`src/rtl/zx_screen_pkg.sv`:
```
// Shared constants, command layout and the ZX interleaved pixel address map,
// used by both the screen writer and the scan-out side.
package zx_screen_pkg;

    localparam int PIX_BYTES  = 6144;
    localparam int ATTR_BYTES = 768;
    localparam int ATTR_BASE  = 6144;
    localparam int ROWS       = 24;
    localparam int COLS       = 32;

    localparam logic OP_CHAR = 1'b0;
    localparam logic OP_FILL = 1'b1;

    typedef struct packed {
        logic       op;
        logic [4:0] row;
        logic [4:0] col;
        logic [7:0] chr;
        logic [7:0] attr;
    } zx_cmd_t;

    // y is the pixel line 0..191; thirds, line-in-cell and row-in-third are interleaved.
    function automatic logic [12:0] pix_addr(input logic [7:0] y, input logic [4:0] col);
        return {y[7:6], y[2:0], y[5:3], col};
    endfunction

endpackage

```
`src/rtl/zx_addr_gen.sv`:
```
// Combinational mapper from character cell (row, col) plus glyph line to the
// pixel byte address and the cell's attribute byte address.
module zx_addr_gen
    import zx_screen_pkg::*;
#(
    parameter int ADDR_W    = 13,
    parameter int ATTR_BASE = 6144,
    parameter int COLS      = 32
) (
    input  logic [4:0]        row,
    input  logic [2:0]        line,
    input  logic [4:0]        col,
    output logic [ADDR_W-1:0] pix,
    output logic [ADDR_W-1:0] attr
);

    assign pix  = ADDR_W'(pix_addr({row, line}, col));
    assign attr = ADDR_W'(ATTR_BASE) + ADDR_W'(row) * ADDR_W'(COLS) + ADDR_W'(col);

endmodule

```
`src/rtl/zx_screen_writer.sv`:
```
// Write-side engine for the ZX screen RAM: plots 8x8 glyph cells fetched from a
// synchronous font ROM and fills the whole screen, one RAM byte per cycle.
module zx_screen_writer
    import zx_screen_pkg::*;
#(
    parameter int ADDR_W    = 13,
    parameter int ATTR_BASE = 6144,
    parameter int ROWS      = 24,
    parameter int COLS      = 32
) (
    input  logic              clk,
    input  logic              resetn,
    input  logic              cmd_valid,
    output logic              cmd_ready,
    input  logic              cmd_op,
    input  logic [4:0]        cmd_col,
    input  logic [4:0]        cmd_row,
    input  logic [7:0]        cmd_char,
    input  logic [7:0]        cmd_attr,
    output logic [10:0]       font_addr,
    input  logic [7:0]        font_data,
    output logic [ADDR_W-1:0] vram_addr,
    output logic [7:0]        vram_din,
    output logic              vram_we,
    output logic              done,
    output logic              err
);

    localparam logic [2:0] ST_IDLE     = 3'd0;
    localparam logic [2:0] ST_CH_FETCH = 3'd1;
    localparam logic [2:0] ST_CH_PIX   = 3'd2;
    localparam logic [2:0] ST_CH_ATTR  = 3'd3;
    localparam logic [2:0] ST_FL_PIX   = 3'd4;
    localparam logic [2:0] ST_FL_ATTR  = 3'd5;

    localparam logic [ADDR_W-1:0] PIX_LAST  = ADDR_W'(ATTR_BASE - 1);
    localparam logic [ADDR_W-1:0] ATTR_LAST = ADDR_W'(ATTR_BASE + ATTR_BYTES - 1);

    logic [2:0]        state_r;
    zx_cmd_t           cmd_r;
    logic [2:0]        line_r;
    logic [2:0]        line_nxt_s;
    logic [ADDR_W-1:0] vram_addr_r;
    logic [7:0]        din_r;
    logic              we_r;
    logic [10:0]       font_addr_r;
    logic              done_r;
    logic              err_r;
    logic [ADDR_W-1:0] pix_s;
    logic [ADDR_W-1:0] attr_s;

    zx_addr_gen #(
        .ADDR_W    (ADDR_W),
        .ATTR_BASE (ATTR_BASE),
        .COLS      (COLS)
    ) u_addr_gen (
        .row  (cmd_r.row),
        .line (line_nxt_s),
        .col  (cmd_r.col),
        .pix  (pix_s),
        .attr (attr_s)
    );

    // Glyph line whose pixel address is loaded at the next edge.
    always_comb begin
        line_nxt_s = 3'd0;
        if (state_r == ST_CH_PIX) begin
            line_nxt_s = line_r + 3'd1;
        end else begin
            line_nxt_s = 3'd0;
        end
    end

    // Command sequencer; all write-port outputs are registered here.
    always_ff @(posedge clk or negedge resetn) begin
        if (!resetn) begin
            state_r     <= ST_IDLE;
            cmd_r       <= '0;
            line_r      <= 3'd0;
            vram_addr_r <= '0;
            din_r       <= 8'h00;
            we_r        <= 1'b0;
            font_addr_r <= 11'd0;
            done_r      <= 1'b0;
            err_r       <= 1'b0;
        end else begin
            done_r <= 1'b0;
            err_r  <= 1'b0;
            case (state_r)
                ST_IDLE: begin
                    if (cmd_valid) begin
                        if (cmd_op == OP_FILL) begin
                            cmd_r       <= '{op: cmd_op, row: cmd_row, col: cmd_col,
                                             chr: cmd_char, attr: cmd_attr};
                            vram_addr_r <= '0;
                            din_r       <= 8'h00;
                            we_r        <= 1'b1;
                            state_r     <= ST_FL_PIX;
                        end else if (cmd_row < 5'(ROWS)) begin
                            cmd_r       <= '{op: cmd_op, row: cmd_row, col: cmd_col,
                                             chr: cmd_char, attr: cmd_attr};
                            font_addr_r <= {cmd_char, 3'd0};
                            state_r     <= ST_CH_FETCH;
                        end else begin
                            err_r <= 1'b1;
                        end
                    end
                end
                ST_CH_FETCH: begin
                    font_addr_r <= {cmd_r.chr, 3'd1};
                    vram_addr_r <= pix_s;
                    line_r      <= 3'd0;
                    we_r        <= 1'b1;
                    state_r     <= ST_CH_PIX;
                end
                ST_CH_PIX: begin
                    if (line_r == 3'd7) begin
                        vram_addr_r <= attr_s;
                        din_r       <= cmd_r.attr;
                        state_r     <= ST_CH_ATTR;
                    end else begin
                        line_r      <= line_r + 3'd1;
                        vram_addr_r <= pix_s;
                        // ROM stays one line ahead; nothing to prefetch past line 7.
                        if (line_r < 3'd6) begin
                            font_addr_r <= {cmd_r.chr, line_r + 3'd2};
                        end
                    end
                end
                ST_CH_ATTR: begin
                    we_r    <= 1'b0;
                    done_r  <= 1'b1;
                    state_r <= ST_IDLE;
                end
                ST_FL_PIX: begin
                    vram_addr_r <= vram_addr_r + ADDR_W'(1);
                    if (vram_addr_r == PIX_LAST) begin
                        din_r   <= cmd_r.attr;
                        state_r <= ST_FL_ATTR;
                    end
                end
                ST_FL_ATTR: begin
                    if (vram_addr_r == ATTR_LAST) begin
                        we_r    <= 1'b0;
                        done_r  <= 1'b1;
                        state_r <= ST_IDLE;
                    end else begin
                        vram_addr_r <= vram_addr_r + ADDR_W'(1);
                    end
                end
                default: begin
                    we_r    <= 1'b0;
                    state_r <= ST_IDLE;
                end
            endcase
        end
    end

    assign cmd_ready = (state_r == ST_IDLE);
    assign font_addr = font_addr_r;
    assign vram_addr = vram_addr_r;
    // Glyph bytes arrive from the ROM in the very cycle they are written.
    assign vram_din  = (state_r == ST_CH_PIX) ? font_data : din_r;
    assign vram_we   = we_r;
    assign done      = done_r;
    assign err       = err_r;

endmodule

```
`config.mk`:
```
export PLATFORM = asap7
export DESIGN_NAME = zx_screen_writer
export DESIGN_NICKNAME = d
export VERILOG_FILES = /design/src/rtl/zx_screen_pkg.sv /design/src/rtl/zx_addr_gen.sv /design/src/rtl/zx_screen_writer.sv
export SDC_FILE = /design/constraint.sdc
export NUM_CORES = 1
export LEC_CHECK = 0
export BUFFER_PORTS_ARGS = -buffer_cell BUFx2_ASAP7_75t_R
export CORE_ASPECT_RATIO = 0.5
export CORE_MARGIN = 1.5
export CORE_UTILIZATION = 42
export CORNER = BC
export CTS_CLUSTER_SIZE = 20
export DETAILED_ROUTE_END_ITERATION = 7
export GPL_TIMING_DRIVEN = 0
export REMOVE_ABC_BUFFERS = 1
export SETUP_SLACK_MARGIN = 20.0
export SLEW_MARGIN = 20
export SYNTH_ARGS = -nofsm -noshare
export SYNTH_HDL_FRONTEND = slang
export SYNTH_SLANG_ARGS = --single-unit
```
`constraint.sdc`:
```
# times in ps, capacitances in fF
create_clock -name clk -period 420 [get_ports clk]
set_input_delay 21 -clock clk [delete_from_list [all_inputs] [get_ports clk]]
set_output_delay 21 -clock clk [all_outputs]
set_load 5 [all_outputs]
```
==> out/metrics.csv, run 1 <==
stage;metric;value;unit
status;outcome;complete, no violations;
placed_design;hpwl_after_dpl;763;µm
final_layout;most_common_library_cell_in_the_layout_ignoring_fill_and_taps;BUFx2_ASAP7_75t_R;
run;maxCapViolations;0;
detailed_routing;drt-pass1-iter-count;4;
die;die_area;208;µm²
die;rows;29;
sta;hold_viol;0;
clock_network;cts_sinks;67;
final_layout;final_core_util;54.1;%
pwr;power_leakage;0.0317;µW
clock_network;clkLatencyLatePin;48;ps
clock_network;clk_path_buf_depth;2;
global_route;largest_net_degree_at_the_start_of_global_routing;68;
clock_network;cts-root-buf;BUFx4_ASAP7_75t_R;
clock_network;post-cts-setup-buffer-count;0;
detailed_routing;wl_m3;515;µm
detailed_routing;drt-vias-per-instance;6.62;
placed_design;globalplace.congestion;0.541;
logic_synthesis;synth.yosys.seq_area_share;47.5;%
detailed_routing;drc;0;
detailed_routing;route.antenna.remaining_nets;0;
sta;grt_setup_unrepaired;no;
hold_path;timing.hold.worst_path_depth;5;
global_route;track_usage;6.54;%
detailed_routing;m4_routed_length;109;µm
detailed_routing;route.detailed.wl_per_inst;1.80;µm
sta;totalNegativeSetupSlack;0;ps
worst_setup_path;crit_arrival;351;ps
final_layout;share_of_post_route_cells_with_drive_strength_above_1;33.3;%
worst_setup_path;worst_setup_path_end_kind;flip-flop;
pwr;design_power_total;1380;µW
worst_setup_path;critPathKind;flip-flop to flip-flop;
clock_network;htree_num_levels;3;
die;effective_utilization_at_floorplan;42.9;%
worst_setup_path;start_kind;flip-flop;
detailed_routing;detailedRoute.firstIterationViolations;88;
sta;final_min_period_over_clock_period;73.3;%
logic_synthesis;yosys.cell_types.count;38;
sta;finalSetupViolations;0;
clock_network;post_cts_resized;0;
sta;holdWs;4.88;ps
logic_synthesis;synth.yosys.warnings;1;
sta;worst_slew_pin_slew;234;ps
detailed_routing;routedLengthm2;448;µm
global_route;overflow_left_after_global_routing;0;
die;pin_count;74;
logic_synthesis;syn_area;53.5;µm²
final_layout;diodes;0;
hold_path;min_path_type;input port to flip-flop;
sta;clock_skew_after_layout;3.40;ps
final_layout;synthToLayoutAreaGrowth;26.2;%
worst_setup_path;critical_path_required;464;ps
clock_network;clock_slew_at_the_register_clock_pins_of_the_worst_setup_and_hold_paths;20;ps
sta;post-route-min-period;308;ps
logic_synthesis;netlist_instances;374;
final_layout;final_net_count;595;
sta;slew_viol_final;0;
placed_design;postPlaceCellArea;61.5;µm²
global_route;first_pass_grt_wire_length;1790;µm
clock_network;cts_tree;built;
die;core;125;µm²
pwr;power_density;20400;nW/µm²
die;dieWidth;19.0;µm
final_layout;layout_common_cells;BUFx2_ASAP7_75t_R (127), DFFASRHQNx1_ASAP7_75t_R (67), TIEHIx1_ASAP7_75t_R (67);
logic_synthesis;syn_area_per_cell;0.143;µm²
final_layout;filler_cell_count;731;
placed_design;count_of_port_buffers_added_during_placement;73;
worst_setup_path;reg2regPathDepth;5;
logic_synthesis;postSynthRegisterBits;67;
clock_network;cts_buffers;9;
die;dieHeight;11.0;µm
global_route;first_global_vias;3766;
sta;timing.slew.headroom;26.9;%
detailed_routing;drt-total-wl;1120;µm
detailed_routing;route.vias.total;4107;
worst_setup_path;critPathMaxFanout;22;
sta;upper_clock_frequency_limit;3250;MHz
final_layout;postLayoutCellArea;67.5;µm²
pwr;max-vdd-ir-drop;6720;µV
-- power by group --
group	leakage [µW]	switching, µW	total [µW]	internal, µW
Sequential	0.00748	107	479	372
Clock	0.00123	105	170	64.3
Combinational	0.0230	403	729	326
-- metal layers --
| layer | GRT usage [%] | vias to the layer above | share of wire (%) |
|---|---|---|---|
| M4 | 2.80 | 46 | 9.8 |
| M3 | 12.5 | 228 | 46 |
| M5 | 2.03 | 0 | 3.8 |
| M7 | 0 | - | 0 |
| M2 | 14.7 | 2240 | 40 |
| M6 | 0 | 0 | 0 |
| M1 | - | 1593 | - |
-- layout make-up --
type                       instances  area [µm²]  area share, %
tie                               67        2.93           4.34
clock buffer                       9       0.919           1.36
multi-input combinational        239        24.2           35.8
inverter                          46        2.01           2.98
timing repair buffer             127        9.26           13.7
clock inverter                     7        1.11           1.64
sequential                        67        25.4           37.6
tap                               58        1.69           2.51
-- state kept, by name, indices dropped and copies added (netlist names) --
name,flops
cmd_r,26
din_r,8
done,1
err,1
font_addr,11
line_r,3
state_r,3
vram_addr,13
vram_we,1
-- timing repair --
item                                   CTS  global route
hold buffers                            54             0
endpoints found under the hold margin   34             0
setup endpoints to repair                0             0
-- synthesized netlist by cell type --
cell,n,area (µm²)
OR3x1_ASAP7_75t_R,14,1.22
OR4x1_ASAP7_75t_R,1,0.102
AO22x1_ASAP7_75t_R,1,0.131
NOR3x1_ASAP7_75t_R,1,0.160
AOI211x1_ASAP7_75t_R,4,0.700
OR2x4_ASAP7_75t_R,1,0.117
TIEHIx1_ASAP7_75t_R,1,0.0437
DFFASRHQNx1_ASAP7_75t_R,67,25.4
NAND2x1_ASAP7_75t_R,21,1.84
OAI21x1_ASAP7_75t_R,13,1.52
OA211x2_ASAP7_75t_R,13,1.52
OR3x4_ASAP7_75t_R,2,0.262
BUFx6f_ASAP7_75t_R,2,0.292
BUFx5_ASAP7_75t_R,1,0.117
AND3x1_ASAP7_75t_R,8,0.700
AND5x1_ASAP7_75t_R,2,0.233
AO21x1_ASAP7_75t_R,48,4.20
AND4x1_ASAP7_75t_R,2,0.204
AO221x1_ASAP7_75t_R,1,0.146
AND2x6_ASAP7_75t_R,1,0.175
INVx1_ASAP7_75t_R,46,2.01
OAI22x1_ASAP7_75t_R,1,0.146
AOI21x1_ASAP7_75t_R,11,1.28
OR3x2_ASAP7_75t_R,2,0.204
AO32x1_ASAP7_75t_R,11,1.28
OR4x2_ASAP7_75t_R,1,0.117
BUFx3_ASAP7_75t_R,3,0.262
OA21x2_ASAP7_75t_R,13,1.33
BUFx2_ASAP7_75t_R,13,0.948
NOR2x1_ASAP7_75t_R,43,3.76
BUFx4f_ASAP7_75t_R,2,0.233
AOI22x1_ASAP7_75t_R,2,0.292
XOR2x2_ASAP7_75t_R,2,0.321
AND2x2_ASAP7_75t_R,5,0.437
AND2x4_ASAP7_75t_R,1,0.146
OR5x1_ASAP7_75t_R,11,1.28
OR2x2_ASAP7_75t_R,2,0.175
XNOR2x2_ASAP7_75t_R,1,0.160
-- per-stage QoR --
stage | cells | worst slack, ps
floorplan | 419 | 154
global placement | 550 | 119
detailed placement | 550 | 116
CTS | 620 | 113
global route | 620 | 103
finish | 620 | 112
-- worst paths after layout --
check / startpoint / to / slack, ps
setup / recovery: state_r[1] / vram_addr[5] / 112
hold / removal: cmd_attr[1] / cmd_r[1] / 5
setup reg to reg: state_r[1] / vram_addr[5] / 112
hold reg to reg: vram_addr[12] / vram_addr[12] / 39
max in group asynchronous: resetn / font_addr[4] / 357
min in group asynchronous: resetn / din_r[3] / 9
-- kinds of logic after synthesis --
| family | share of synthesized area [%] |
|---|---|
| AO/OA/AOI/OAI | 23.5 |
| AND/OR/NAND/NOR | 20.8 |
| flip-flops | 47.5 |
| buffers and inverters | 7.23 |
| XOR/XNOR | 0.900 |
| other | 0.0818 |
-- critical path: stages (launching register included) --
cell and delay (ps):
DFFASRHQNx1_ASAP7_75t_R 81, XOR2x2_ASAP7_75t_R 37, NAND2x1_ASAP7_75t_R 60, INVx1_ASAP7_75t_R 61
AO32x1_ASAP7_75t_R 40, AO21x1_ASAP7_75t_R 16
(Power assumes the default switching activity.)
==> run 2: changes to the inputs <==
--- a/config.mk
+++ b/config.mk
@@ -5,6 +5,7 @@
 export SDC_FILE = /design/constraint.sdc
 export NUM_CORES = 1
 export LEC_CHECK = 0
+export ABC_AREA = 1
 export BUFFER_PORTS_ARGS = -buffer_cell BUFx2_ASAP7_75t_R
 export CORE_ASPECT_RATIO = 0.5
 export CORE_MARGIN = 1.5
==> constraint.sdc (replaced) <==
# times in ps, capacitances in fF
create_clock -name clk -period 290 [get_ports clk]
set_input_delay 14.5 -clock clk [delete_from_list [all_inputs] [get_ports clk]]
set_output_delay 14.5 -clock clk [all_outputs]
set_load 5 [all_outputs]
==> run 2 against run 1 <==
Effect of this change:
- critical path depth is 1 higher
- total power increased by 63%
- clock-buffer cell count is 3 higher
- cell count up 7.7%
- combinational power grew 78%
- flip-flop and latch count unchanged
- clock power up 53%
- sequential share of layout area is 1.9 points lower
- critical path type is now flip-flop to output port
- highest routed layer unchanged
==> out/metrics.csv, run 2 <==
stage;metric;value;unit;change
logic_synthesis;synthDominantCellAreaShare;45.4;%;was 47.5%
die;pin_count;74;;unchanged
sta;hold_viol;0;;unchanged
detailed_routing;routedLengthm2;476;µm;was 448 µm
global_route;overflow_left_after_global_routing;0;;unchanged
die;dieHeight;11.2;µm;was 11.0 µm
clock_network;cts_sinks;67;;unchanged
global_route;first_global_vias;3709;;was 3766
logic_synthesis;synth_flop_cell;DFFASRHQNx1_ASAP7_75t_R;;unchanged
worst_setup_path;worst-path-buf-inv;2;;was 1
hold_path;min_path_type;input port to flip-flop;;unchanged
sta;final_min_period_over_clock_period;85.8;%;
logic_synthesis;synth_top_cells_by_count;DFFASRHQNx1_ASAP7_75t_R (67), AO21x1_ASAP7_75t_R (66), NOR2x1_ASAP7_75t_R (62);;was DFFASRHQNx1_ASAP7_75t_R (67), AO21x1_ASAP7_75t_R (48), INVx1_ASAP7_75t_R (46)
detailed_routing;route.detailed.wl_per_inst;1.69;µm;was 1.80 µm
global_route;largest_net_degree_at_the_start_of_global_routing;68;;unchanged
final_layout;diodes;0;;unchanged
logic_synthesis;synth.yosys.seq_area_share;45.4;%;was 47.5%
logic_synthesis;synthMostInstantiatedCell;DFFASRHQNx1_ASAP7_75t_R;;unchanged
clock_network;cts_buffers;9;;unchanged
sta;slew_viol_final;0;;unchanged
placed_design;globalplace.congestion;0.538;;was 0.541
detailed_routing;drc;0;;unchanged
logic_synthesis;postSynthRegisterBits;67;;unchanged
pwr;power_leakage;0.0339;µW;was 0.0317 µW
die;core;127;µm²;was 125 µm²
detailed_routing;route.antenna.remaining_nets;0;;unchanged
final_layout;share_of_post_route_cells_with_drive_strength_above_1;31.5;%;was 33.3%
worst_setup_path;worstPathCellList;NAND2x2, NOR2x2, BUFx3, NOR2x1, AO21x1, BUFx2;;was XOR2x2, NAND2x1, INVx1, AO32x1, AO21x1
die;effective_utilization_at_floorplan;43.9;%;was 42.9%
detailed_routing;detailedRoute.firstIterationViolations;105;;was 88
die;die_area;216;µm²;was 208 µm²
logic_synthesis;async_reset_ff_share;100;%;unchanged
clock_network;htree_num_levels;3;;unchanged
logic_synthesis;syn_area_per_cell;0.137;µm²;was 0.143 µm²
detailed_routing;drt-pass1-iter-count;4;;unchanged
logic_synthesis;synth_top_cells_by_area;DFFASRHQNx1_ASAP7_75t_R (45%), AO21x1_ASAP7_75t_R (10%), NOR2x1_ASAP7_75t_R (9.7%);;was DFFASRHQNx1_ASAP7_75t_R (48%), AO21x1_ASAP7_75t_R (7.9%), NOR2x1_ASAP7_75t_R (7.0%)
detailed_routing;drt-vias-per-instance;6.14;;was 6.62
sta;post-route-min-period;249;ps;
final_layout;postLayoutCellArea;71.0;µm²;was 67.5 µm²
detailed_routing;route.vias.total;4103;;was 4107
worst_setup_path;path_delay_family;simple AND/OR/NAND/NOR gates;;was flip-flops
final_layout;number_of_flip_flops_under_the_largest_register_name;26;;unchanged
worst_setup_path;worst_setup_path_end_kind;output port;;was flip-flop
worst_setup_path;timing.reg2reg.setup_slack;41;ps;was 112 ps
detailed_routing;m4_routed_length;100;µm;was 109 µm
final_layout;layout_common_cells;BUFx2_ASAP7_75t_R (130), DFFASRHQNx1_ASAP7_75t_R (67), TIEHIx1_ASAP7_75t_R (67);;was BUFx2_ASAP7_75t_R (127), DFFASRHQNx1_ASAP7_75t_R (67), TIEHIx1_ASAP7_75t_R (67)
sta;grt_setup_unrepaired;no;;unchanged
clock_network;cts-root-buf;BUFx4_ASAP7_75t_R;;unchanged
worst_setup_path;crit_arrival;234;ps;was 351 ps
sta;timing.slew.headroom;28.9;%;was 26.9%
worst_setup_path;start_kind;flip-flop;;unchanged
logic_synthesis;yosys.cell_types.count;27;;was 38
final_layout;register_ranked_first_by_flip_flop_count;cmd_r;;unchanged
logic_synthesis;synth.yosys.warnings;1;;unchanged
die;rows;29;;unchanged
worst_setup_path;critPathKind;flip-flop to output port;;was flip-flop to flip-flop
final_layout;final_net_count;644;;was 595
sta;worst_slew_pin_slew;228;ps;was 234 ps
status;outcome;complete, no violations;;unchanged
sta;holdWs;2.27;ps;was 4.88 ps
detailed_routing;drt-total-wl;1130;µm;was 1120 µm
worst_setup_path;critical_path_required;276;ps;was 464 ps
global_route;track_usage;6.37;%;was 6.54%
detailed_routing;wl_m3;517;µm;was 515 µm
sta;finalSetupViolations;0;;unchanged
sta;upper_clock_frequency_limit;4020;MHz;
logic_synthesis;syn_area;55.9;µm²;was 53.5 µm²
clock_network;clock_slew_at_the_register_clock_pins_of_the_worst_setup_and_hold_paths;18;ps;was 20 ps
worst_setup_path;critPathMaxFanout;10;;was 22
pwr;design_power_total;2250;µW;was 1380 µW
clock_network;clk_path_buf_depth;2;;unchanged
run;maxCapViolations;0;;unchanged
placed_design;postPlaceCellArea;64.6;µm²;was 61.5 µm²
sta;totalNegativeSetupSlack;0;ps;unchanged
logic_synthesis;synth_largest_area_cell;DFFASRHQNx1_ASAP7_75t_R;;unchanged
placed_design;hpwl_after_dpl;772;µm;was 763 µm
final_layout;most_common_library_cell_in_the_layout_ignoring_fill_and_taps;BUFx2_ASAP7_75t_R;;unchanged
sta;clock_skew_after_layout;3.25;ps;was 3.40 ps
global_route;first_pass_grt_wire_length;1770;µm;was 1790 µm
final_layout;synthToLayoutAreaGrowth;27.1;%;was 26.2%
worst_setup_path;critical_path_top_delay_cell;DFFASRHQNx1_ASAP7_75t_R;;unchanged
logic_synthesis;netlist_instances;409;;was 374
pwr;power_density;31700;nW/µm²;was 20400 nW/µm²
clock_network;clkLatencyLatePin;47;ps;was 48 ps
clock_network;cts_tree;built;;unchanged
pwr;max-vdd-ir-drop;8640;µV;was 6720 µV
placed_design;count_of_port_buffers_added_during_placement;73;;unchanged
die;dieWidth;19.3;µm;was 19.0 µm
worst_setup_path;timing.critical_path.slowest_cell_delay;60;ps;was 81 ps
run 2: worst register-to-register path: stages, from the launching register on:
cell and delay, ps:
DFFASRHQNx1_ASAP7_75t_R 60, NOR2x1_ASAP7_75t_R 42, NAND2x2_ASAP7_75t_R 36, INVx1_ASAP7_75t_R 17, AOI21x1_ASAP7_75t_R 33, NAND2x2_ASAP7_75t_R 28, OAI21x1_ASAP7_75t_R 18
run 2: layer usage:
metal / GRT usage (%) / share of wire (%)
M2: 14.8 / 42
M3: 12.1 / 46
M4: 2.70 / 8.8
M5: 1.52 / 3.4
M6: 0 / 0
M7: 0 / 0
run 2: kinds of logic after synthesis:
family | count (synthesis) | synth area share (%)
and+or+nand+nor | 150 | 24.9
AOI/OAI and AO/OA | 123 | 22.4
DFF | 67 | 45.4
buffers and inverters | 65 | 6.34
xor gates and xnor gates | 3 | 0.861
other | 1 | 0.0782
run 2: final timing paths:
kind	from	to	cells past startpoint
setup / recovery	state_r[2]	vram_din[2]	6
hold / removal	cmd_col[1]	cmd_r[17]	4
setup reg to reg	state_r[2]	din_r[0]	6
hold reg to reg	font_addr[1]	font_addr[1]	3
max in group asynchronous	resetn	font_addr[1]	1
min in group asynchronous	resetn	cmd_r[19]	1
run 2: cell type report:
type | instances | area (µm²)
clock buffers | 12 | 1.46
tie cells | 67 | 2.93
well taps | 58 | 1.69
inverters | 50 | 2.32
flip-flops and latches | 67 | 25.4
repair buffers | 133 | 9.81
fillers | 734 | 56.2
clock inverters | 3 | 0.248
multi-input cells | 278 | 27.2
run 2: power by group:
part           internal, µW  total (µW)  switching (µW)  leakage, µW
clock                   131         260             129      0.00136
combinational           508        1300             793       0.0250
sequential              561         690             129      0.00747
total                  1200        2250            1050       0.0339
run 2: timing repair:
| item | in CTS | in global routing |
|---|---|---|
| endpoints found under the hold margin | 36 | 1 |
| endpoints found under the setup margin | 21 | 24 |
| pin swaps | 0 | 2 |
| cloned | 1 | 1 |
| setup buffers | 0 | 4 |
| gates resized for setup | 2 | 0 |
| hold buffers | 55 | 1 |
run 2: stage by stage:
stage / setup slack (ps) / instances / utilization (%)
finish: 41.1 / 668 / 55.8
global placement: -7.80 / 591 / 50.7
detailed placement: -5.21 / 591 / 50.7
global route: 28.5 / 668 / 55.8
CTS: 22.3 / 662 / 55.3
floorplan: 29.0 / 460 / -
==> run 3: changes to the inputs <==
--- a/config.mk
+++ b/config.mk
@@ -9,13 +9,16 @@
 export BUFFER_PORTS_ARGS = -buffer_cell BUFx2_ASAP7_75t_R
 export CORE_ASPECT_RATIO = 0.5
 export CORE_MARGIN = 1.5
-export CORE_UTILIZATION = 42
+export CORE_UTILIZATION = 45
 export CORNER = BC
 export CTS_CLUSTER_SIZE = 20
 export DETAILED_ROUTE_END_ITERATION = 7
 export GPL_TIMING_DRIVEN = 0
+export MAX_ROUTING_LAYER = M5
+export PLACE_DENSITY = 0.68
 export REMOVE_ABC_BUFFERS = 1
 export SETUP_SLACK_MARGIN = 20.0
+export SKIP_CTS_REPAIR_TIMING = 1
 export SLEW_MARGIN = 20
 export SYNTH_ARGS = -nofsm -noshare
 export SYNTH_HDL_FRONTEND = slang
==> run 3 against run 2 <==
Effect of this change:
- die area is 5.3% lower
- cell count is 0.45% lower
- worst setup slack worse by 6.0 ps
- largest power group unchanged
==> out/metrics.csv, run 3 (synthesis gave the netlist of run 2 again) <==
stage;metric;value;unit;change
status;outcome;complete, no violations;;unchanged
die;die_area;204;µm²;was 216 µm²
sta;hold_viol;0;;unchanged
clock_network;cts_sinks;67;;unchanged
run;maxCapViolations;0;;unchanged
worst_setup_path;crit_path_start;state_r[2];;unchanged
worst_setup_path;endpoint_of_the_worst_slack_reg_to_reg_timing_path;line_r[2];;was din_r[0]
final_layout;diodes;0;;unchanged
pwr;power_leakage;0.0338;µW;was 0.0339 µW
die;effective_utilization_at_floorplan;47.1;%;was 43.9%
sta;finalSetupViolations;0;;unchanged
detailed_routing;detailedRoute.firstIterationViolations;53;;was 105
placed_design;globalplace.congestion;0.584;;was 0.538
sta;timing.slew.headroom;26.6;%;was 28.9%
final_layout;synthToLayoutAreaGrowth;26.8;%;was 27.1%
clock_network;cts_tree;built;;unchanged
sta;worst_slew_pin_slew;235;ps;was 228 ps
sta;slew_viol_final;0;;unchanged
hold_path;min_path_type;input port to flip-flop;;unchanged
worst_setup_path;reg2regPathDepth;6;;unchanged
pwr;design_power_total;2260;µW;was 2250 µW
global_route;overflow_left_after_global_routing;0;;unchanged
final_layout;register_ranked_first_by_flip_flop_count;cmd_r;;unchanged
die;dieWidth;18.8;µm;was 19.3 µm
clock_network;cts-root-buf;BUFx4_ASAP7_75t_R;;unchanged
final_layout;most_common_library_cell_in_the_layout_ignoring_fill_and_taps;BUFx2_ASAP7_75t_R;;unchanged
detailed_routing;drt-pass1-iter-count;4;;unchanged
final_layout;final_net_count;643;;was 644
die;rows;28;;was 29
detailed_routing;route.vias.total;4088;;was 4103
clock_network;clkLatencyLatePin;46;ps;was 47 ps
global_route;largest_net_degree_at_the_start_of_global_routing;68;;unchanged
sta;upper_clock_frequency_limit;3920;MHz;was 4020 MHz
sta;clock_skew_after_layout;3.09;ps;was 3.25 ps
worst_setup_path;cp-endpoint;line_r[2];;was vram_din[2]
final_layout;share_of_post_route_cells_with_drive_strength_above_1;31.4;%;was 31.5%
pwr;max-vdd-ir-drop;8960;µV;was 8640 µV
worst_setup_path;critical_path_required;323;ps;was 276 ps
detailed_routing;drt-total-wl;1110;µm;was 1130 µm
worst_setup_path;critPathKind;flip-flop to flip-flop;;was flip-flop to output port
pwr;power_density;31800;nW/µm²;was 31700 nW/µm²
detailed_routing;drt-vias-per-instance;6.15;;was 6.14
worst_setup_path;start_kind;flip-flop;;unchanged
clock_network;clk_path_buf_depth;2;;unchanged
worst_setup_path;crit_arrival;287;ps;was 234 ps
final_layout;layout_common_cells;BUFx2_ASAP7_75t_R (129), DFFASRHQNx1_ASAP7_75t_R (67), TIEHIx1_ASAP7_75t_R (67);;was BUFx2_ASAP7_75t_R (130), DFFASRHQNx1_ASAP7_75t_R (67), TIEHIx1_ASAP7_75t_R (67)
global_route;first_pass_grt_wire_length;1690;µm;was 1770 µm
final_layout;number_of_flip_flops_under_the_largest_register_name;26;;unchanged
detailed_routing;route.antenna.remaining_nets;0;;unchanged
die;core;119;µm²;was 127 µm²
sta;grt_setup_unrepaired;no;;unchanged
placed_design;hpwl_after_dpl;765;µm;was 772 µm
clock_network;clock_slew_at_the_register_clock_pins_of_the_worst_setup_and_hold_paths;16;ps;was 18 ps
worst_setup_path;worst_setup_path_end_kind;flip-flop;;was output port
global_route;track_usage;8.35;%;was 6.37%
placed_design;count_of_port_buffers_added_during_placement;73;;unchanged
worst_setup_path;r2r-start;state_r[2];;unchanged
worst_setup_path;critPathMaxFanout;21;;was 10
worst_setup_path;timing.reg2reg.setup_slack;35;ps;was 41 ps
detailed_routing;route.detailed.wl_per_inst;1.67;µm;was 1.69 µm
detailed_routing;drc;0;;unchanged
sta;final_min_period_over_clock_period;87.9;%;was 85.8%
global_route;first_global_vias;3537;;was 3709
sta;totalNegativeSetupSlack;0;ps;unchanged
die;pin_count;74;;unchanged
die;dieHeight;10.9;µm;was 11.2 µm
clock_network;htree_num_levels;3;;unchanged
clock_network;cts_buffers;9;;unchanged
sta;post-route-min-period;255;ps;was 249 ps
[run 3: cell types whose count changed in the layout (fill, tap and decap cells not counted)]
cell / delta
INVx4_ASAP7_75t_R: -2
BUFx6f_ASAP7_75t_R: -1
BUFx3_ASAP7_75t_R: +2
BUFx12_ASAP7_75t_R: -1
BUFx8_ASAP7_75t_R: +2
BUFx2_ASAP7_75t_R: -1
[run 3: cell type report]
class / instances / area [µm²]
well taps: 56 / 1.63
repair buffers: 132 / 9.70
multi-input cells: 278 / 27.2
inverters: 50 / 2.32
fillers: 675 / 47.9
tie cells: 67 / 2.93
clock inverters: 1 / 0.0729
flip-flops and latches: 67 / 25.4
clock buffers: 14 / 1.65
[run 3: worst min-delay path by stage]
| stage | cells after the start | to | from |
|---|---|---|---|
| after floorplan | 0 | cmd_r[0] | resetn |
| after detailed placement | 2 | cmd_r[20] | cmd_col[4] |
| after global routing | 3 | state_r[0] | cmd_op |
| after global placement | 2 | cmd_r[16] | cmd_col[0] |
| final | 3 | state_r[0] | cmd_op |
| after CTS | 2 | cmd_r[20] | cmd_col[4] |
[run 3: routing by layer]
layer  global-route usage, %  vias to the layer above  routed length [µm]
M1                         -                     1638                   -
M2                      15.3                     2209                 459
M3                      11.3                      194                 492
M4                      2.58                       47                 107
M5                      2.62                        0                  51
M6                         -                        0                   0
M7                         -                        -                   0
[run 3: through the flow]
stage               instances  cell area (µm²)  worst slack [ps]  hold slack, ps  utilization, %
finish                    665             70.9              35.1            2.33            59.7
global route              665             70.9              24.6           0.390            59.7
CTS                       604             66.2             -11.6           -22.3            55.7
detailed placement        589             64.5             -7.21            29.4            54.3
global placement          589             64.5             -6.04            29.2            54.3
floorplan                 460             57.5              29.0           -2.40               -
[run 3: critical path: stages (launching register included)]
cell and delay, ps:
DFFASRHQNx1_ASAP7_75t_R 60, NAND2x2_ASAP7_75t_R 32, NOR2x2_ASAP7_75t_R 34, NOR2x2_ASAP7_75t_R 28, INVx2_ASAP7_75t_R 39, NAND2x1_ASAP7_75t_R 22, OA21x2_ASAP7_75t_R 19
[run 3: power breakdown]
group | switching [µW] | total [µW] | internal [µW] | leakage (µW)
Sequential | 129 | 690 | 561 | 0.00747
Clock | 122 | 260 | 138 | 0.00135
Combinational | 795 | 1310 | 512 | 0.0250
